--- src/rtl/fetch_queue_if.sv ---
// rtl/fetch_queue_if.sv - decode-side valid/ready bundle of the fetch queue
interface fetch_queue_if #(
  parameter int ARCHITECTURE = 32
);
  logic                    dec_valid;
  logic                    dec_ready;
  logic [31:0]             dec_instr;
  logic [ARCHITECTURE-1:0] dec_pc;
  logic [31:0]             dec_pcincr;
  logic                    dec_misalign;

  modport master (
    output dec_valid, dec_instr, dec_pc, dec_pcincr, dec_misalign,
    input  dec_ready
  );

  modport slave (
    input  dec_valid, dec_instr, dec_pc, dec_pcincr, dec_misalign,
    output dec_ready
  );
endinterface

--- src/rtl/fetch_queue.sv ---
// rtl/fetch_queue.sv - instruction fetch stage: F1 capture, tagged queue to decode, drop/replay on overflow
module fetch_queue #(
  parameter int DEPTH        = 4,
  parameter int ARCHITECTURE = 32
) (
  input  logic                    clk,
  input  logic                    RESET,
  input  logic [ARCHITECTURE-1:0] pc_i,
  input  logic [31:0]             pc_incr_i,
  input  logic                    flush_i,
  output logic [ARCHITECTURE-1:0] imem_addr_o,
  input  logic [31:0]             imem_rdata_i,
  fetch_queue_if.master           dec_if,
  output logic                    replay_req_o,
  output logic [ARCHITECTURE-1:0] replay_pc_o,
  input  logic                    replay_ack_i,
  output logic [$clog2(DEPTH):0]  count_o
);
  localparam int AW = $clog2(DEPTH);
  localparam int CW = AW + 1;
  localparam logic [CW-1:0] FULL = CW'(DEPTH);

  typedef enum logic [1:0] {RUN, DROP, REPLAY, RESUME} state_e;

  state_e                  state_q, state_d;
  logic                    f1_valid_q, f1_valid_d;
  logic [ARCHITECTURE-1:0] f1_pc_q;
  logic [31:0]             f1_pcincr_q;
  logic                    f1_mis_q;
  logic [AW-1:0]           wr_ptr_q, wr_ptr_d;
  logic [AW-1:0]           rd_ptr_q, rd_ptr_d;
  logic [CW-1:0]           count_q, count_d;
  logic                    replay_req_q, replay_req_d;
  logic [ARCHITECTURE-1:0] replay_pc_q, replay_pc_d;

  logic [31:0]             instr_mem  [DEPTH];
  logic [ARCHITECTURE-1:0] pc_mem     [DEPTH];
  logic [31:0]             pcincr_mem [DEPTH];
  logic                    mis_mem    [DEPTH];

  logic head_valid, pop, space, push, overflow;

  assign head_valid = (count_q != '0);
  assign pop        = head_valid & dec_if.dec_ready;
  // A full queue still accepts the F1 return when decode frees a slot in the same cycle.
  assign space      = (count_q < FULL) | pop;
  assign push       = f1_valid_q & space & ~flush_i;
  assign overflow   = (state_q == RUN) & f1_valid_q & ~space & ~flush_i;

  always_comb begin
    state_d      = state_q;
    f1_valid_d   = 1'b0;
    wr_ptr_d     = wr_ptr_q;
    rd_ptr_d     = rd_ptr_q;
    count_d      = count_q;
    replay_req_d = replay_req_q;
    replay_pc_d  = replay_pc_q;
    if (flush_i) begin
      state_d      = RUN;
      wr_ptr_d     = '0;
      rd_ptr_d     = '0;
      count_d      = '0;
      replay_req_d = 1'b0;
    end else begin
      wr_ptr_d = wr_ptr_q + AW'(push);
      rd_ptr_d = rd_ptr_q + AW'(pop);
      count_d  = count_q + CW'(push) - CW'(pop);
      case (state_q)
        RUN: begin
          if (overflow) begin
            replay_pc_d = f1_pc_q;
            state_d     = DROP;
          end else begin
            f1_valid_d = 1'b1;
          end
        end
        DROP: begin
          if (count_d < FULL) begin
            state_d      = REPLAY;
            replay_req_d = 1'b1;
          end
        end
        REPLAY: begin
          // The fetch issued alongside the ack is wrong-path; f1_valid stays low.
          if (replay_ack_i) begin
            state_d      = RESUME;
            replay_req_d = 1'b0;
          end
        end
        RESUME: begin
          f1_valid_d = 1'b1;
          state_d    = RUN;
        end
        default: state_d = RUN;
      endcase
    end
  end

  always_ff @(posedge clk) begin
    if (RESET) begin
      state_q      <= RUN;
      f1_valid_q   <= 1'b0;
      wr_ptr_q     <= '0;
      rd_ptr_q     <= '0;
      count_q      <= '0;
      replay_req_q <= 1'b0;
      replay_pc_q  <= '0;
    end else begin
      state_q      <= state_d;
      f1_valid_q   <= f1_valid_d;
      wr_ptr_q     <= wr_ptr_d;
      rd_ptr_q     <= rd_ptr_d;
      count_q      <= count_d;
      replay_req_q <= replay_req_d;
      replay_pc_q  <= replay_pc_d;
    end
  end

  always_ff @(posedge clk) begin
    f1_pc_q     <= pc_i;
    f1_pcincr_q <= pc_incr_i;
    f1_mis_q    <= (pc_i[1:0] != 2'b00);
    if (push && !RESET) begin
      instr_mem[wr_ptr_q]  <= imem_rdata_i;
      pc_mem[wr_ptr_q]     <= f1_pc_q;
      pcincr_mem[wr_ptr_q] <= f1_pcincr_q;
      mis_mem[wr_ptr_q]    <= f1_mis_q;
    end
  end

  assign imem_addr_o         = pc_i;
  assign dec_if.dec_valid    = head_valid;
  assign dec_if.dec_instr    = head_valid ? instr_mem[rd_ptr_q]  : '0;
  assign dec_if.dec_pc       = head_valid ? pc_mem[rd_ptr_q]     : '0;
  assign dec_if.dec_pcincr   = head_valid ? pcincr_mem[rd_ptr_q] : '0;
  assign dec_if.dec_misalign = head_valid & mis_mem[rd_ptr_q];
  assign replay_req_o        = replay_req_q;
  assign replay_pc_o         = replay_pc_q;
  assign count_o             = count_q;
endmodule

--- src/flat_wrapper.sv ---
// flat-port wrapper written by rule: the top's interface ports become plain ports
module fetch_queue_flat 
#(
  parameter int DEPTH        = 4,
  parameter int ARCHITECTURE = 32
)
  (clk, RESET, pc_i, pc_incr_i, flush_i, imem_addr_o, imem_rdata_i, replay_req_o, replay_pc_o, replay_ack_i, count_o, dec_if_dec_valid, dec_if_dec_instr, dec_if_dec_pc, dec_if_dec_pcincr, dec_if_dec_misalign, dec_if_dec_ready);
  fetch_queue_if #(.ARCHITECTURE(ARCHITECTURE)) dec_if_i ();
  input  logic clk;
  input  logic RESET;
  input  logic [ARCHITECTURE-1:0] pc_i;
  input  logic [31:0] pc_incr_i;
  input  logic flush_i;
  output logic [ARCHITECTURE-1:0] imem_addr_o;
  input  logic [31:0] imem_rdata_i;
  output logic replay_req_o;
  output logic [ARCHITECTURE-1:0] replay_pc_o;
  input  logic replay_ack_i;
  output logic [$clog2(DEPTH):0] count_o;
  output wire logic [$bits(dec_if_i.dec_valid)-1:0] dec_if_dec_valid;
  output wire logic [$bits(dec_if_i.dec_instr)-1:0] dec_if_dec_instr;
  output wire logic [$bits(dec_if_i.dec_pc)-1:0] dec_if_dec_pc;
  output wire logic [$bits(dec_if_i.dec_pcincr)-1:0] dec_if_dec_pcincr;
  output wire logic [$bits(dec_if_i.dec_misalign)-1:0] dec_if_dec_misalign;
  input wire logic [$bits(dec_if_i.dec_ready)-1:0] dec_if_dec_ready;
  assign dec_if_dec_valid = dec_if_i.dec_valid;
  assign dec_if_dec_instr = dec_if_i.dec_instr;
  assign dec_if_dec_pc = dec_if_i.dec_pc;
  assign dec_if_dec_pcincr = dec_if_i.dec_pcincr;
  assign dec_if_dec_misalign = dec_if_i.dec_misalign;
  assign dec_if_i.dec_ready = dec_if_dec_ready;
  fetch_queue #(.DEPTH(DEPTH), .ARCHITECTURE(ARCHITECTURE)) u_core (.clk(clk), .RESET(RESET), .pc_i(pc_i), .pc_incr_i(pc_incr_i), .flush_i(flush_i), .imem_addr_o(imem_addr_o), .imem_rdata_i(imem_rdata_i), .dec_if(dec_if_i), .replay_req_o(replay_req_o), .replay_pc_o(replay_pc_o), .replay_ack_i(replay_ack_i), .count_o(count_o));
endmodule
--- config.mk ---
export PLATFORM = asap7
export DESIGN_NAME = fetch_queue_flat
export DESIGN_NICKNAME = d
export VERILOG_FILES = /design/src/rtl/fetch_queue_if.sv /design/src/rtl/fetch_queue.sv /design/src/flat_wrapper.sv
export SDC_FILE = /design/constraint.sdc
export NUM_CORES = 1
export LEC_CHECK = 0
export ABC_CLOCK_PERIOD_IN_PS = 310
export BUFFER_PORTS_ARGS = -buffer_cell BUFx2_ASAP7_75t_R
export CORE_UTILIZATION = 30
export CORNER = TC
export CTS_CLUSTER_SIZE = 8
export DETAILED_ROUTE_END_ITERATION = 7
export PLACE_DENSITY_LB_ADDON = 0.15
export REMOVE_ABC_BUFFERS = 1
export SYNTH_ARGS = -nofsm -noshare
export SYNTH_HDL_FRONTEND = slang
export SYNTH_SLANG_ARGS = --single-unit
--- constraint.sdc ---
# times in ps, capacitances in fF
create_clock -name clk -period 310 [get_ports clk]
set_input_delay 62 -clock clk [delete_from_list [all_inputs] [get_ports clk]]
set_output_delay 62 -clock clk [all_outputs]
set_load 1 [all_outputs]
--- asap7_excerpts/config.mk ---
# From asap7/config.mk (excerpt)
# The design's config.mk overrides what is set with ?=.
export DONT_USE_CELLS          = *x1p*_ASAP7* *xp*_ASAP7*
export DONT_USE_CELLS          += SDF* ICG*
export IO_PLACER_H             ?= M4
export IO_PLACER_V             ?= M5
export PLACE_DENSITY ?= 0.60
export MIN_ROUTING_LAYER       ?= M2
export MIN_CLK_ROUTING_LAYER   ?= M4
export MAX_ROUTING_LAYER       ?= M7
--- asap7_excerpts/tech.lef ---
# From asap7/lef/asap7_tech_1x_201209.lef (excerpt)
LAYER M2
  TYPE ROUTING ;
  DIRECTION HORIZONTAL ;
  WIDTH 0.018 ;
  PITCH 0.045 0.036 ;
END M2
LAYER M3
  TYPE ROUTING ;
  DIRECTION VERTICAL ;
  PITCH 0.036 ;
  WIDTH 0.018 ;
END M3
LAYER M4
  TYPE ROUTING ;
  DIRECTION HORIZONTAL ;
  PITCH 0.048 ;
  WIDTH 0.024 ;
END M4
LAYER M5
  TYPE ROUTING ;
  DIRECTION VERTICAL ;
  PITCH 0.048 ;
  WIDTH 0.024 ;
END M5
LAYER M6
  TYPE ROUTING ;
  DIRECTION HORIZONTAL ;
  PITCH 0.064 ;
  WIDTH 0.032 ;
END M6
LAYER M7
  TYPE ROUTING ;
  DIRECTION VERTICAL ;
  PITCH 0.064 ;
  WIDTH 0.032 ;
  TYPE ROUTING ;
  DIRECTION VERTICAL ;
END M7
# From asap7/lef/asap7sc7p5t_28_R_1x_220121a.lef (excerpt)
SITE asap7sc7p5t
  CLASS CORE ;
  SIZE 0.054 BY 0.270 ;
END asap7sc7p5t
--- asap7_excerpts/setRC.tcl ---
# From asap7/setRC.tcl (excerpt)
# Resistance in kohm and capacitance in fF, per um of wire. Final timing uses extracted values instead.
set_layer_rc -layer M2 -resistance 4.62311E-02 -capacitance 1.84542E-01
set_layer_rc -layer M3 -resistance 3.63251E-02 -capacitance 1.53955E-01
set_layer_rc -layer M4 -resistance 2.03083E-02 -capacitance 1.89434E-01
set_layer_rc -layer M5 -resistance 1.93005E-02 -capacitance 1.71593E-01
set_layer_rc -layer M6 -resistance 1.18619E-02 -capacitance 1.76146E-01
set_layer_rc -layer M7 -resistance 1.25311E-02 -capacitance 1.47030E-01
set_wire_rc -signal -resistance 3.23151E-02 -capacitance 1.73323E-01
set_wire_rc -clock -resistance 5.13971E-02 -capacitance 1.44549E-01
--- asap7_excerpts/cells.lib ---
/* An excerpt, not the whole library; the values are those that the flow read. Cells: for some kinds
   of gate, the type with the most instances after synthesis (run 1). It also covers part of the
   worst setup path after synthesis (run 1). Delay tables are given for some arcs of that path, cut
   to the rows and columns near its slews and loads. Where several tables fit an arc's edges, the
   slowest sets its delay; tables that set no delay on this path are left out. All files have the
   units and conditions of the first. Everything else is left out. */
/* asap7/lib/NLDM/asap7sc7p5t_INVBUF_RVT_TT_nldm_220122.lib.gz */
library (asap7sc7p5t_INVBUF_RVT_TT_nldm_211120) {
  delay_model : table_lookup;
  capacitive_load_unit (1,ff);
  leakage_power_unit : "1pW";
  time_unit : "1ps";
  voltage_unit : "1V";
  input_threshold_pct_fall : 50;
  input_threshold_pct_rise : 50;
  nom_temperature : 25;
  nom_voltage : 0.7;
  output_threshold_pct_fall : 50;
  output_threshold_pct_rise : 50;
  slew_lower_threshold_pct_fall : 10;
  slew_lower_threshold_pct_rise : 10;
  slew_upper_threshold_pct_fall : 90;
  slew_upper_threshold_pct_rise : 90;
  operating_conditions (PVT_0P7V_25C) {
    process : 1;
    temperature : 25;
    voltage : 0.7;
  }
  lu_table_template (delay_template_7x7_x1) {
    variable_1 : input_net_transition;
    variable_2 : total_output_net_capacitance;
  }
  cell (BUFx2_ASAP7_75t_R) {
    area : 0.0729;
    pin (Y) {
      direction : output;
      function : "A";
      timing () {
        related_pin : "A";
        timing_sense : positive_unate;
        timing_type : combinational;
        cell_rise (delay_template_7x7_x1) {
          index_1 ("20, 40, 80");
          index_2 ("2.88, 5.76, 11.52");
          values ( \
            "25.515, 31.5351, 43.0399", \
            "31.04, 37.1229, 48.6769", \
            "38.488, 44.615, 56.2311" \
          );
        }
      }
    }
    pin (A) {
      direction : input;
      capacitance : 0.534279;
      rise_capacitance : 0.534279;
      fall_capacitance : 0.53423;
    }
  }
  cell (INVx1_ASAP7_75t_R) {
    area : 0.04374;
    leakage_power () {
      value : 51.1588;
    }
    pin (Y) {
      direction : output;
      function : "!A";
      timing () {
        related_pin : "A";
        timing_sense : negative_unate;
        timing_type : combinational;
        cell_rise (delay_template_7x7_x1) {
          index_1 ("20, 40");
          index_2 ("0.72, 1.44");
          values ( \
            "11.5932, 15.2686", \
            "15.6899, 20.6986" \
          );
        }
      }
    }
    pin (A) {
      direction : input;
      capacitance : 0.619928;
      rise_capacitance : 0.619928;
      fall_capacitance : 0.619647;
    }
  }
}
/* asap7/lib/NLDM/asap7sc7p5t_OA_RVT_TT_nldm_211120.lib.gz */
library (asap7sc7p5t_OA_RVT_TT_nldm_211120) {
  cell (OA211x2_ASAP7_75t_R) {
    area : 0.11664;
    leakage_power () {
      value : 158.446;
    }
    pin (Y) {
      direction : output;
      function : "(A1 * B * C) + (A2 * B * C)";
    }
    pin (A1) {
      direction : input;
      capacitance : 0.488092;
      rise_capacitance : 0.483123;
      fall_capacitance : 0.488092;
    }
    pin (A2) {
      direction : input;
      capacitance : 0.516908;
      rise_capacitance : 0.516651;
      fall_capacitance : 0.516908;
    }
    pin (B) {
      direction : input;
      capacitance : 0.393812;
      rise_capacitance : 0.393812;
      fall_capacitance : 0.387549;
    }
    pin (C) {
      direction : input;
      capacitance : 0.404454;
      rise_capacitance : 0.404454;
      fall_capacitance : 0.395856;
    }
  }
}
/* asap7/lib/NLDM/asap7sc7p5t_SEQ_RVT_TT_nldm_220123.lib */
library (asap7sc7p5t_SEQ_RVT_TT_nldm_220123) {
  lu_table_template (delay_template_7x7) {
    variable_1 : input_net_transition;
    variable_2 : total_output_net_capacitance;
  }
  cell (DFFHQNx1_ASAP7_75t_R) {
    area : 0.2916;
    leakage_power () {
      value : 229.737;
    }
    pin (QN) {
      direction : output;
      function : "IQN";
      timing () {
        related_pin : "CLK";
        timing_sense : non_unate;
        timing_type : rising_edge;
        cell_fall (delay_template_7x7) {
          index_1 ("5, 10, 20");
          index_2 ("1.44, 2.88, 5.76");
          values ( \
            "50.6291, 58.9449, 71.3712", \
            "52.3665, 60.6831, 73.1098", \
            "55.6394, 63.9543, 76.3841" \
          );
        }
      }
    }
    pin (CLK) {
      direction : input;
      capacitance : 0.474736;
      rise_capacitance : 0.474467;
      fall_capacitance : 0.474736;
    }
    pin (D) {
      direction : input;
      capacitance : 0.558822;
      rise_capacitance : 0.558822;
      fall_capacitance : 0.555706;
    }
    ff (IQN,IQNN) {
      clocked_on : "CLK";
      next_state : "!D";
    }
  }
}
/* asap7/lib/NLDM/asap7sc7p5t_SIMPLE_RVT_TT_nldm_211120.lib.gz */
library (asap7sc7p5t_SIMPLE_RVT_TT_nldm_211120) {
  lu_table_template (delay_template_7x7_x1) {
    variable_1 : input_net_transition;
    variable_2 : total_output_net_capacitance;
  }
  cell (AND3x1_ASAP7_75t_R) {
    area : 0.08748;
    pin (Y) {
      direction : output;
      function : "(A * B * C)";
      timing () {
        related_pin : "C";
        timing_sense : positive_unate;
        timing_type : combinational;
        cell_rise (delay_template_7x7_x1) {
          index_1 ("5, 10, 20, 40, 80");
          index_2 ("0.72, 1.44, 2.88");
          values ( \
            "23.3016, 27.0503, 33.5195", \
            "24.2844, 28.0267, 34.4878", \
            "26.0358, 29.7683, 36.2138", \
            "28.9377, 32.7618, 39.3041", \
            "33.3822, 37.2865, 43.9505" \
          );
        }
      }
    }
    pin (A) {
      direction : input;
      capacitance : 0.589755;
      rise_capacitance : 0.589102;
      fall_capacitance : 0.589755;
    }
    pin (B) {
      direction : input;
      capacitance : 0.553015;
      rise_capacitance : 0.553015;
      fall_capacitance : 0.541101;
    }
    pin (C) {
      direction : input;
      capacitance : 0.55229;
      rise_capacitance : 0.55229;
      fall_capacitance : 0.539277;
    }
  }
  cell (FAx1_ASAP7_75t_R) {
    area : 0.20412;
    pin (CON) {
      direction : output;
      function : "(!A * !B) + (!A * !CI) + (!B * !CI)";
      timing () {
        related_pin : "CI";
        timing_sense : negative_unate;
        timing_type : combinational;
        when : "(A * !B)";
        cell_fall (delay_template_7x7_x1) {
          index_1 ("10, 20, 40, 80");
          index_2 ("0.72, 1.44");
          values ( \
            "15.781, 20.0678", \
            "18.8853, 23.1991", \
            "24.4416, 29.6789", \
            "31.9266, 38.7484" \
          );
        }
      }
    }
    pin (SN) {
      direction : output;
      function : "(A * B * !CI) + (A * !B * CI) + (!A * B * CI) + (!A * !B * !CI)";
    }
    pin (A) {
      direction : input;
      capacitance : 1.82696;
      rise_capacitance : 1.82329;
      fall_capacitance : 1.82696;
    }
    pin (B) {
      direction : input;
      capacitance : 1.99671;
      rise_capacitance : 1.99586;
      fall_capacitance : 1.99671;
    }
    pin (CI) {
      direction : input;
      capacitance : 1.49446;
      rise_capacitance : 1.4923;
      fall_capacitance : 1.49446;
    }
  }
  cell (NAND2x1_ASAP7_75t_R) {
    area : 0.08748;
    leakage_power () {
      value : 91.2355;
    }
    pin (Y) {
      direction : output;
      function : "(!A) + (!B)";
    }
    pin (A) {
      direction : input;
      capacitance : 0.990183;
      rise_capacitance : 0.990183;
      fall_capacitance : 0.953971;
    }
    pin (B) {
      direction : input;
      capacitance : 0.990331;
      rise_capacitance : 0.988843;
      fall_capacitance : 0.990331;
    }
  }
  cell (NAND3x1_ASAP7_75t_R) {
    area : 0.16038;
    pin (Y) {
      direction : output;
      function : "(!A) + (!B) + (!C)";
      timing () {
        related_pin : "A";
        timing_sense : negative_unate;
        timing_type : combinational;
        cell_rise (delay_template_7x7_x1) {
          index_1 ("20, 40, 80");
          index_2 ("1.44, 2.88");
          values ( \
            "18.0417, 23.9237", \
            "24.0707, 31.2752", \
            "32.7135, 42.4809" \
          );
        }
      }
    }
    pin (A) {
      direction : input;
      capacitance : 1.29358;
      rise_capacitance : 1.29249;
      fall_capacitance : 1.29358;
    }
    pin (B) {
      direction : input;
      capacitance : 1.26033;
      rise_capacitance : 1.26033;
      fall_capacitance : 1.20717;
    }
    pin (C) {
      direction : input;
      capacitance : 1.208;
      rise_capacitance : 1.208;
      fall_capacitance : 1.14982;
    }
  }
}
-- Word level (Yosys, flattened, before mapping)
Memory sizes are Yosys's and may differ from the RTL's. A register that Yosys moved wholly into a read port is not among the register bits.
Index checks and enable logic that the tools add are counted.
- register bits: 108
- RAM bits: 388
- bits of input ports: 101
- output and inout port bits: 166
- word-level logic and storage cells: 64
- memories: 4
- memories (memory ; depth ; bits a word ; rd ports ; clocked after memory_dff ; write ports ; RTL line ; text):
    u_core.instr_mem ; 4 ; 32 ; 1 ; 1 ; 1 ; fetch_queue.sv:36 ; logic [31:0] instr_mem [DEPTH];
    u_core.pc_mem ; 4 ; 32 ; 1 ; 1 ; 1 ; fetch_queue.sv:37 ; logic [ARCHITECTURE-1:0] pc_mem [DEPTH];
    u_core.pcincr_mem ; 4 ; 32 ; 1 ; 1 ; 1 ; fetch_queue.sv:38 ; logic [31:0] pcincr_mem [DEPTH];
    u_core.mis_mem ; 4 ; 1 ; 1 ; 1 ; 1 ; fetch_queue.sv:39 ; logic mis_mem [DEPTH];
- add/sub/neg operators: 4
- magnitude comparators: 2
- equality and inequality tests: 6
- multiplexer cells: 18
- bitwise logic cells: 10
- reductions and logical operators: 10
- operators by type and width (kind ; count):
    $mux W32 ; 3
    $mux W2 ; 7
    $reduce_and A3 Y1 ; 3
    $pmux W2 S4 ; 1
    $and A1 B1 Y1 ; 7
    $lt A3 B3 Y1 const B ; 2
    $mux W1 ; 5
    $add A2 B1 Y2 ; 2
    $eq A2 B2 Y1 const B ; 2
    $ne A2 B1 Y1 const B ; 2
    $pmux W1 S2 ; 2
    $reduce_bool A2 Y1 ; 2
    $add A3 B1 Y3 ; 1
    $reduce_bool A3 Y1 ; 1
    $sub A3 B1 Y3 ; 1
    $eq A2 B1 Y1 const B ; 1
    $logic_not A2 Y1 ; 1
    $ne A2 B2 Y1 const B ; 1
    $not A1 Y1 ; 2
    $reduce_or A2 Y1 ; 1
    $logic_and A1 B1 Y1 ; 1
    $logic_not A1 Y1 ; 1
    $or A1 B1 Y1 ; 1

-- Longest topological paths before layout
Gate-level depths: netlist (run 1).
- word-level depth: 10
- depth in mapped cells: 9
- mapped depth without buffers: 9

-- Worst setup path after synthesis (run 1)
OpenSTA, ideal clock, no wires.
- path kind: register -> register
- from: register u_core.count_q[2], in the netlist u_core.count_o[2]
- to: register u_core.replay_req_q, in the netlist u_core.replay_req_o
- library setup time: 18.9 ps
- arrival time: 296.7 ps
- required time: 291.1 ps
- slack: -5.6 ps
- stages on the path, launching flop included: 10
- path buffers: 2
- period minus slack after synthesis: 315.6 ps
- cell sequence: DFFHQNx1 NAND3x1 BUFx2 BUFx2 AND3x1 FAx1 INVx1 MAJx2 AND3x1 OA21x2
- cells in the longest elaborated chain, start to end: 10
- elaborated cells on any way between the ends: 11
- those cells by class: add/sub: 2; order compare: 2; eq/ne: 1; bitwise: 4; reduce/logical: 2
- RTL lines (item ; RTL line ; text):
    start, declared ; fetch_queue.sv:32 ; logic [CW-1:0] count_q, count_d;
    start signal, assigned ; fetch_queue.sv:113 ; count_q <= count_d;
    branches (longest 6 deep; another with $lt A3 B3 Y1) ; - ;
    $sub A3 B1 Y3 (*) ; fetch_queue.sv:67 ; count_d = count_q + CW'(push) - CW'(pop);
    $lt A3 B3 Y1 (*) ; fetch_queue.sv:78 ; if (count_d < FULL) begin
    $ne A2 B1 Y1 (no line) (*) ; - ;
    $reduce_and A3 Y1 (no line) (*) ; - ;
    end signal, assigned ; fetch_queue.sv:114 ; replay_req_q <= replay_req_d;
    end, declared ; fetch_queue.sv:33 ; logic replay_req_q, replay_req_d;
Mark *: on every way between the ends.
A chain may end at the register's enable or synchronous reset.

-- The excerpt's cells in the synthesized netlist (run 1)
- instances and area (cell type ; count ; total area (µm²)):
    DFFHQNx1 ; 496 ; 144.634
    NAND2x1 ; 294 ; 25.719
    INVx1 ; 240 ; 10.498
    OA211x2 ; 226 ; 26.361
    BUFx2 ; 149 ; 10.862
    AND3x1 ; 101 ; 8.835
    FAx1 ; 1 ; 0.204
    NAND3x1 ; 1 ; 0.160
    types not in the excerpt (20) ; 815 ; 81.721
    total ; 2323 ; 308.994

-- Cell delays on the worst setup path before layout (run 1)
OpenSTA, ideal clock, no wires.
- path kind: register -> register
- clock arrival at the launching flip-flop: 0.0 ps
- arc by arc (cell type ; timing arc ; edges ; input slew (ps) ; load capacitance (fF) ; cell delay (ps)):
    DFFHQNx1 ; CLK->QN ; rise->fall ; 0.0 ; 4.02 ; 62.1
    NAND3x1 ; A->Y ; fall->rise ; 42.2 ; 1.57 ; 25.2
    BUFx2 ; A->Y ; rise->rise ; 31.0 ; 5.34 ; 33.7
    BUFx2 ; A->Y ; rise->rise ; 27.5 ; 6.10 ; 34.3
    AND3x1 ; C->Y ; rise->rise ; 30.6 ; 1.49 ; 31.6
    FAx1 ; CI->CON ; rise->fall ; 20.0 ; 0.62 ; 18.3
    INVx1 ; A->Y ; fall->rise ; 24.8 ; 0.96 ; 13.9
    MAJx2 ; C->Y ; rise->rise ; 15.5 ; 2.11 ; 27.5
    AND3x1 ; C->Y ; rise->rise ; 16.5 ; 1.13 ; 27.5
    OA21x2 ; A1->Y ; rise->rise ; 16.8 ; 0.56 ; 22.6
- arrival time: 296.7 ps
- required time: 291.1 ps
- slack: -5.6 ps

==> results of run 1 <==
-- registers in the layout (all words and copies together), names as in the netlist --
name	count
u_core.instr_mem	128
u_core.pc_mem	128
u_core.pcincr_mem	128
u_core.f1_pc_q	32
u_core.f1_pcincr_q	32
u_core.replay_pc_o	32
u_core.mis_mem	4
u_core.count_o	3
u_core.rd_ptr_q	2
u_core.state_q	2
u_core.wr_ptr_q	2
u_core.f1_mis_q	1
u_core.f1_valid_q	1
u_core.replay_req_o	1
-- cell type report --
class / count / area [sq um]
sequential: 496 / 145
clock inverter: 7 / 1.95
tap: 296 / 8.63
fill: 4828 / 633
timing repair buffer: 651 / 60.9
multi-input combinational: 1374 / 138
clock buffer: 77 / 21.9
inverter: 240 / 10.6
-- worst register-to-register path, stage by stage (launching register included) --
cell and delay (ps):
DFFHQNx2 68, OR2x2 34, BUFx6f 22, AND5x2 43, BUFx6f 22, BUFx10 27
AND2x2 54, AO21x1 15
-- routing by layer --
| layer | vias up | GRT usage [%] | part of all wire, % |
|---|---|---|---|
| M2 | 12100 | 19.5 | 45 |
| M5 | 0 | 1.88 | 2.7 |
| M3 | 911 | 15.2 | 45 |
| M6 | 0 | 0 | 0 |
| M1 | 8617 | - | - |
| M7 | - | 0 | 0 |
| M4 | 233 | 2.49 | 7.6 |
-- synthesized netlist by cell type --
cell,instances,area share (%)
INVx1,240,3.4
NOR2x1,69,2.0
XNOR2x2,3,0.16
FAx1,1,0.066
AO21x1,129,3.7
OA21x2,165,5.4
OR5x1,2,0.075
BUFx12f,3,0.25
MAJx2,1,0.042
BUFx6f,15,0.71
AO22x1,1,0.042
AOI211x1,1,0.057
BUFx3,42,1.2
BUFx2,149,3.5
NAND3x1,1,0.052
AND5x1,3,0.11
AND4x1,2,0.066
OA211x2,226,8.5
NAND2x1,294,8.3
OR3x1,1,0.028
BUFx4f,4,0.15
NAND2x2,1,0.047
DFFHQNx1,496,47
AND2x2,169,4.8
NOR3x1,1,0.052
AOI21x1,199,7.5
OR2x2,4,0.11
AND3x1,101,2.9
-- through the flow --
| stage | total power [uW] | setup slack [ps] | area [sq um] | setup TNS (ps) |
|---|---|---|---|---|
| 6_report | 5030 | -99.5 | 387 | -8806 |
| 4_1_cts | 5060 | -98.3 | 378 | -9226 |
| 3_5_place_dp | 2640 | -3.31 | 332 | -31.5 |
| 3_3_place_gp | 2630 | -0.818 | 332 | -3.40 |
| 2_1_floorplan | 2550 | -1242 | 291 | -333141 |
| 5_1_grt | 5170 | -116 | 387 | -10549 |
-- repair_timing --
item / 4_1_cts / 5_1_grt
pin swaps: 25 / 42
gates cloned: 4 / 22
resized for setup: 54 / 116
setup buffers: 4 / 9
hold endpoints to repair: 188 / 0
endpoints found under the setup margin: 98 / 270
hold buffers: 252 / 0
-- where the power goes --
part	switching, uW	leakage, uW	internal [uW]	total [uW]
logic	159	0.291	289	449
registers	113	0.110	2100	2210
clock network	873	0.0360	1500	2370
-- logic make-up (layout without fill, tap and decap cells) --
kind of cell    after synthesis  count (layout)  share of synthesized area (%)
fa+ha+maj                     2               2                          0.109
simple gates                648             648                           18.5
xor+xnor                      3               3                          0.156
compound gates              721             721                           25.2
flops                       496             496                           46.8
buf+inv                     453             975                           9.22
-- worst max path at each step --
stage,end,slack (ps),depth (start not counted)
final,dec_if_dec_pcincr[13],-99,7
after global routing,dec_if_dec_pc[27],-116,7
after global placement,dec_if_dec_instr[11],-0.8,4
after floorplan,dec_if_dec_pc[0],-1242,2
after CTS,dec_if_dec_instr[2],-98,6
after detailed placement,dec_if_dec_instr[11],-3,4
==> results.cfg, run 1 <==
[route]
wl_per_cell_um = 2.57
wl_m3_mm = 3.62
route.detailed.drc = 0
wl_m4_um = 613
vias_per_cell = 6.96
drt_wl_total_mm = 8.07
ant_nets = 0
num_vias = 21900
drt-pass1-iter-count = 4
drt-initial-drc-count = 327
route.layer.m2.wl_mm = 3.61

[clock_network]
clk_pin_slew_ps = 10
root_buffer = BUFx8
cts_max_path_buffers = 3
clk_latency_ps = 101
tritoncts = built
clock_sinks = 496
clock_tree.htree_level_count = 3
cts_inserted_buffers = 71

[synth]
synth_sequential_area_ratio_pct = 46.8
ys_ff_latch = 496
synthCells = 2323
yosys.cell_types.count = 28
mappedNetlistArea_sq_um = 309
ys_warn_count = 1
synth_area_per_cell_sq_um = 0.133

[min_path]
hp-start = imem_rdata_i[6]
hold-path-endpoint = u_core.instr_mem[2][6]$_DFFE_PP_
hold_path_depth = 3
min-delay-path-class = in2reg

[power_and_ir_drop]
max-vdd-ir-drop_mv = 6.00
power_density_nw_per_um2 = 13000
p_leak_uw = 0.436

[worst_setup_path]
r2r_setup_slack_ps = 6
timing.critical_path.required_ps = 248
startpoint_types = register
crit_buf_inv = 4
classification_of_the_worst_setup_path = reg2out
crit_path_max_fanout = 34
critPathTopFamily = buffers and inverters
critical_path.cell_chain = BUFx3 > BUFx12f > BUFx12f > NAND2x1 > OA211x2 > OA21x2 > BUFx2
worstSetupStartpoint = u_core.rd_ptr_q[0]$_SDFF_PP0_
worst_r2r_startpoint = u_core.count_o[2]$_SDFF_PP0_
critical-path-top-cell-by-count = BUFx12f
critical_path.endpoint_type = output port
crit_slowest_cell = DFFHQNx3
critical-path-max-stage-delay_ps = 71
worst_r2r_path_depth = 7
r2r_end = u_core.instr_mem[3][18]$_DFFE_PP_
critPathArrivalTime_ps = 347

[global_routing]
global_route.overflow_total = 0
globalRouteTotalUtil_pct = 7.97
grt_first_pass_wirelength_mm = 11.5
largest_net_degree_at_the_start_of_global_routing = 52
first_global_vias = 20500

[timing]
worst_slew_margin_rel_pct = 50.8
post-route-period-util_pct = 132
layout_setup_ws_ps = -99.5
worst-slew-pin-transition_ps = 157
rsz0062_at_grt = true
setup_viol_count_final = 98
clock-skew-final_ps = 11.1
fin_crit_ps = 409
worst_hold_slack_ps = 10.8
timing_max_transition_violations_final = 0
hold_viol = 0
fmax_mhz = 2440

[outcome]
violations_in_the_final_reports = negative setup slack
status = finished, violations left

[die]
die_x_um = 34.1
placementRows = 118
fp.dieH_um = 34.1
core_area_sq_um = 1020
count_of_boundary_i_o_pins = 267
die-area_sq_um = 1160
starting_utilization_of_the_core_area_pct = 30.3

[cells_and_area]
fin_cells = 3141
final_net_count = 2936
final_layout_size_suffix_gt1_share_pct = 46.9
area_growth_syn_to_layout_pct = 25.2
layout.core_utilization_pct = 37.9
mostFrequentLayoutCell = BUFx2
antenna-diode-count = 0
mostFrequentLayoutCells = 495 x BUFx2, 492 x DFFHQNx1, 274 x NAND2x1, 238 x INVx1, 226 x OA211x2

[place]
gpl.final_weighted_congestion = 0.538
placed_cells = 2766
place.detailed.hpwl_mm = 4.87
port-buffer-count = 266

[flow_run]
max_cap_violations = 0
(Power assumes the default switching activity.)
==> run 2: changes to the inputs <==
--- a/config.mk
+++ b/config.mk
@@ -7,11 +7,12 @@
 export LEC_CHECK = 0
 export ABC_CLOCK_PERIOD_IN_PS = 310
 export BUFFER_PORTS_ARGS = -buffer_cell BUFx2_ASAP7_75t_R
+export CAP_MARGIN = 20
 export CORE_UTILIZATION = 30
 export CORNER = TC
 export CTS_CLUSTER_SIZE = 8
 export DETAILED_ROUTE_END_ITERATION = 7
-export PLACE_DENSITY_LB_ADDON = 0.15
+export PLACE_DENSITY = 0.51
 export REMOVE_ABC_BUFFERS = 1
 export SYNTH_ARGS = -nofsm -noshare
 export SYNTH_HDL_FRONTEND = slang
==> run 2 against run 1 <==
Effect of this change: the run still ends with negative setup slack unresolved; total power increased by 0.75%; die area unchanged; sequential power about the same; cell area is 1.4% lower; largest power group unchanged; highest routed layer unchanged.
==> results.cfg, run 2 (synthesis gave the netlist of run 1 again) <==
[power_and_ir_drop]
fin_total_pwr_uw = 5070
p_leak_uw = 0.425
clock_power_share_pct = 47.7
max-vdd-ir-drop_mv = 5.53
p_switching_uw = 1120
power_density_nw_per_um2 = 13300
power_frac_comb_pct = 8.7
power.sequential.fraction_pct = 43.6
intPower_uw = 3950
p_sw_share_pct = 22.1

[timing]
fin_crit_ps = 405
worst-slew-pin-transition_ps = 186
clock-skew-final_ps = 10.9
fmax_mhz = 2470
timing_max_transition_violations_final = 0
layout_setup_ws_ps = -95.1
hold_viol = 0
rsz0062_at_grt = true
post-route-period-util_pct = 131
worst_slew_margin_rel_pct = 41.9
setup_viol_count_final = 98

[die]
starting_utilization_of_the_core_area_pct = 30.3
core_area_sq_um = 1020
die_x_um = 34.1
fp.dieH_um = 34.1
placementRows = 118
die-area_sq_um = 1160
count_of_boundary_i_o_pins = 267

[clock_network]
clk_pin_slew_ps = 10
cts_max_path_buffers = 3
clk_latency_ps = 101
clock_tree.htree_level_count = 3
tritoncts = built
cts_inserted_buffers = 71
clock_sinks = 496
root_buffer = BUFx8

[global_routing]
first_global_vias = 20400
grt_use_m2_pct = 18.5
gr-usage-m3_pct = 14.9
grt_first_pass_wirelength_mm = 11.3
top_usage_layer = M2
globalRouteTotalUtil_pct = 7.72
largest_net_degree_at_the_start_of_global_routing = 78
global_route.overflow_total = 0
use_m4_pct = 2.48

[cells_and_area]
antenna-diode-count = 0
final_net_count = 2911
area_growth_syn_to_layout_pct = 23.5
mostFrequentLayoutCell = BUFx2
reg.largest.list = u_core.instr_mem: 128 flops, u_core.pc_mem: 128 flops, u_core.pcincr_mem: 128 flops
post-route-cell-area_sq_um = 382
final_layout_size_suffix_gt1_share_pct = 45.9
mostFrequentLayoutCells = 498 x BUFx2, 493 x DFFHQNx1, 288 x NAND2x1, 239 x INVx1, 226 x OA211x2

[place]
gpl.final_weighted_congestion = 0.540
dpl_cell_area_sq_um = 332
port-buffer-count = 266
pre_cts_ws_ps = -3.58
place.detailed.hpwl_mm = 4.93

[route]
drt_wl_total_mm = 7.60
drt-pass1-iter-count = 4
num_vias = 21600
ant_nets = 0
wl_per_cell_um = 2.43
vias_per_cell = 6.91
route.detailed.drc = 0
drt-initial-drc-count = 478

[worst_setup_path]
classification_of_the_worst_setup_path = reg2out
worstSetupStartpoint = u_core.rd_ptr_q[0]$_SDFF_PP0_
crit_path_max_fanout = 20
r2r_setup_slack_ps = 2
critPathArrivalTime_ps = 343
worst_r2r_path_depth = 5
timing.critical_path.required_ps = 248
r2r_end = u_core.instr_mem[1][25]$_DFFE_PP_
critical_path.endpoint_type = output port
startpoint_types = register
worst_r2r_startpoint = u_core.count_o[2]$_SDFF_PP0_

[min_path]
hp-start = replay_ack_i
hold_path_depth = 4
min-delay-path-class = in2reg
hold-path-endpoint = u_core.state_q[0]$_SDFFE_PP0P_

[outcome]
status = finished, violations left
violations_in_the_final_reports = negative setup slack

[flow_run]
max_cap_violations = 0
## run 2: cell count changes in the layout (fill, tap and decap cells not counted), sizes merged
cell / delta
CKINVDC: -2
BUF: -15
INV: -2
## run 2: worst max-delay path: stages (launching register included)
cell      delay (ps)
DFFHQNx3          81
BUFx12f           30
BUFx6f            33
NAND2x1           15
OA211x2           27
OA21x2            24
BUFx2             20
## run 2: cell type report
class / count / area, sq um
clock buffer: 87 / 23.4
clock inverter: 3 / 0.671
fill: 4696 / 639
inverter: 240 / 10.8
multi-input combinational: 1374 / 136
sequential: 496 / 145
tap: 296 / 8.63
timing repair buffer: 626 / 57.0
## run 2: worst max path at each step
stage | end | slack (ps) | cells after the start
after floorplan | dec_if_dec_pc[0] | -1242 | 2
after global placement | u_core.pc_mem[1][3]$_DFFE_PP_ | -0.9 | 6
after detailed placement | u_core.pcincr_mem[1][8]$_DFFE_PP_ | -4 | 6
after CTS | dec_if_dec_pc[27] | -99 | 6
after global routing | dec_if_dec_instr[23] | -110 | 6
final | dec_if_dec_instr[23] | -95 | 6
## run 2: repair_timing
action | 4_1_cts | 5_1_grt
hold buffers | 235 | 2
resized for setup | 44 | 58
pin swaps | 17 | 17
setup endpoints to repair | 98 | 215
hold endpoints to repair | 181 | 2
cloned | 3 | 7
setup buffers | 7 | 5
## run 2: through the flow
stage          utilization [%]  hold slack, ps  instances  setup TNS, ps
3_5_place_dp              32.6            53.0       2774          -61.3
3_3_place_gp              32.6            52.6       2774          -11.1
4_1_cts                   37.0          0.0910       3109          -9050
2_1_floorplan                -            51.4       2110        -333141
5_1_grt                   37.4           0.200       3122         -10045
6_report                  37.4            8.47       3122          -8468
## run 2: layer usage
| metal | routed length [um] | part of all wire (%) |
|---|---|---|
| M2 | 3240 | 43 |
| M3 | 3480 | 46 |
| M4 | 648 | 8.5 |
| M5 | 231 | 3.0 |
| M6 | 0 | 0 |
| M7 | 0 | 0 |
## run 2: power groups by stage
| stage | sequential, uW | combinational (uW) | clock (uW) |
|---|---|---|---|
| floorplan | 2240 | 310 | 0 |
| global placement | 2250 | 382 | 0 |
| detailed placement | 2250 | 386 | 0 |
| CTS | 2210 | 441 | 2450 |
| global route | 2220 | 468 | 2520 |
| finish | 2210 | 442 | 2420 |
==> run 3: changes to the inputs <==
--- a/config.mk
+++ b/config.mk
@@ -6,13 +6,13 @@
 export NUM_CORES = 1
 export LEC_CHECK = 0
 export ABC_CLOCK_PERIOD_IN_PS = 310
-export BUFFER_PORTS_ARGS = -buffer_cell BUFx2_ASAP7_75t_R
 export CAP_MARGIN = 20
 export CORE_UTILIZATION = 30
 export CORNER = TC
 export CTS_CLUSTER_SIZE = 8
 export DETAILED_ROUTE_END_ITERATION = 7
-export PLACE_DENSITY = 0.51
+export DONT_BUFFER_PORTS = 1
+export PLACE_DENSITY = 0.49
 export REMOVE_ABC_BUFFERS = 1
 export SYNTH_ARGS = -nofsm -noshare
 export SYNTH_HDL_FRONTEND = slang
==> run 3 against run 2 <==
Effect of this change: the flow still finishes with violations (negative setup slack); worst hold slack lost 0.14 ps; first-iteration DRC count shrank 26%; register-to-register slack is essentially flat; global-route usage grew 0.22 points.
==> results.cfg, run 3 (synthesis gave the netlist of run 1 again) <==
[power_and_ir_drop]
fin_total_pwr_uw = 5060
power_density_nw_per_um2 = 13800
p_sw_share_pct = 22.0
p_switching_uw = 1110
p_leak_uw = 0.395
power_frac_comb_pct = 8.5
power.sequential.fraction_pct = 43.8
max-vdd-ir-drop_mv = 5.29
intPower_uw = 3950
clock_power_share_pct = 47.7

[timing]
fmax_mhz = 2580
rsz0062_at_grt = true
setup_viol_count_final = 98
timing.setup.tns_ps = -6889
worst_slew_margin_rel_pct = 51.0
post-route-period-util_pct = 125
hold_viol = 0
clock-skew-final_ps = 11.1
worst-slew-pin-transition_ps = 157
timing_max_transition_violations_final = 0
fin_crit_ps = 388
layout_setup_ws_ps = -78.1

[clock_network]
cts_inserted_buffers = 71
tritoncts = built
clk_latency_ps = 101
root_buffer = BUFx8
clock_tree.htree_level_count = 3
clock_sinks = 496
cts_max_path_buffers = 3
clk_pin_slew_ps = 11

[worst_setup_path]
classification_of_the_worst_setup_path = reg2out
startpoint_types = register
timing.critical_path.required_ps = 248
critical_path.endpoint_type = output port
critPathArrivalTime_ps = 326
crit_path_max_fanout = 34

[route]
route.layer.m2.wl_mm = 3.26
drt-pass1-iter-count = 5
top_layer = M5
wl_m3_mm = 3.60
drt-initial-drc-count = 354
vias_per_cell = 7.18
wl_per_cell_um = 2.65
route.detailed.drc = 0
drt_wl_total_mm = 7.84
wl_m4_um = 739
ant_nets = 0
num_vias = 21200

[die]
count_of_boundary_i_o_pins = 267
fp.dieH_um = 34.1
die-area_sq_um = 1160
placementRows = 118
core_area_sq_um = 1020
starting_utilization_of_the_core_area_pct = 30.3
die_x_um = 34.1

[place]
dpl_cell_area_sq_um = 311
pre_cts_ws_ps = 15.3
gpl.final_weighted_congestion = 0.533
port-buffer-count = 0
place.detailed.hpwl_mm = 4.84

[outcome]
violations_in_the_final_reports = negative setup slack
status = finished, violations left

[global_routing]
largest_net_degree_at_the_start_of_global_routing = 66
grt_first_pass_wirelength_mm = 11.5
first_global_vias = 20100
globalRouteTotalUtil_pct = 7.94
global_route.overflow_total = 0

[flow_run]
max_cap_violations = 0

[cells_and_area]
final_layout_size_suffix_gt1_share_pct = 43.0
post-route-cell-area_sq_um = 367
antenna-diode-count = 0
mostFrequentLayoutCells = 493 x DFFHQNx1, 363 x BUFx2, 277 x NAND2x1, 238 x INVx1, 226 x OA211x2
reg.largest.list = u_core.instr_mem: 128 flops, u_core.pc_mem: 128 flops, u_core.pcincr_mem: 128 flops
mostFrequentLayoutCell = DFFHQNx1
area_growth_syn_to_layout_pct = 18.7
final_net_count = 2751
filler_cell_count = 4647

[min_path]
min-delay-path-class = in2reg
-- run 3: final timing paths --
kind / start / endpoint / slack (ps) / cells past startpoint
worst max-delay path: u_core.rd_ptr_q[1]$_SDFF_PP0_ / dec_if_dec_instr[1] / -78 / 4
worst min-delay path: imem_rdata_i[27] / u_core.instr_mem[0][27]$_DFFE_PP_ / 8 / 3
worst min register to register: u_core.pc_mem[1][2]$_DFFE_PP_ / u_core.pc_mem[1][2]$_DFFE_PP_ / 53 / 1
worst max register to register: u_core.count_o[2]$_SDFF_PP0_ / u_core.instr_mem[0][25]$_DFFE_PP_ / 2 / 6
-- run 3: cell type report --
cell class                      instances  area, sq um  share of cell area, %
Timing Repair Buffer                  466         42.1                   11.5
Tap cell                              296         8.63                   2.35
Clock inverter                          3        0.437                  0.119
Inverter                              240         10.6                   2.88
Multi-Input combinational cell       1374          137                   37.4
Clock buffer                           82         23.3                   6.34
Sequential cell                       496          145                   39.5
-- run 3: per-stage QoR --
step,hold WS [ps],utilization (%),instances
2_1_floorplan,51.4,-,2110
3_3_place_gp,51.4,30.5,2497
3_5_place_dp,51.4,30.5,2497
4_1_cts,0.112,35.7,2946
5_1_grt,0.446,35.9,2957
6_report,8.33,35.9,2957
-- run 3: repair_timing --
item / 4_1_cts / 5_1_grt
hold endpoints to repair: 202 / 0
pin swaps: 29 / 16
gates resized for setup: 63 / 21
cloned: 3 / 6
setup endpoints to repair: 98 / 134
setup buffers: 5 / 5
hold buffers: 356 / 0
-- run 3: power groups by stage --
stage / Clock [uW] / Combinational [uW] / Sequential [uW]
after detailed placement: 0 / 331 / 2250
after floorplan: 0 / 310 / 2240
final: 2410 / 431 / 2210
after global routing: 2520 / 455 / 2220
after global placement: 0 / 327 / 2250
after CTS: 2440 / 430 / 2220
-- run 3: critical path, stage by stage, from the launching register on --
cell	delay (ps)
DFFHQNx3	77
BUFx3	29
BUFx12f	20
OA211x2	54
OA21x2	27
-- run 3: layer usage --
metal  global-route usage (%)  vias to the layer above
M7                          0                        -
M2                       18.3                    11700
M6                          0                        0
M3                       15.6                     1012
M4                       3.17                      243
M5                       1.76                        0
M1                          -                     8249
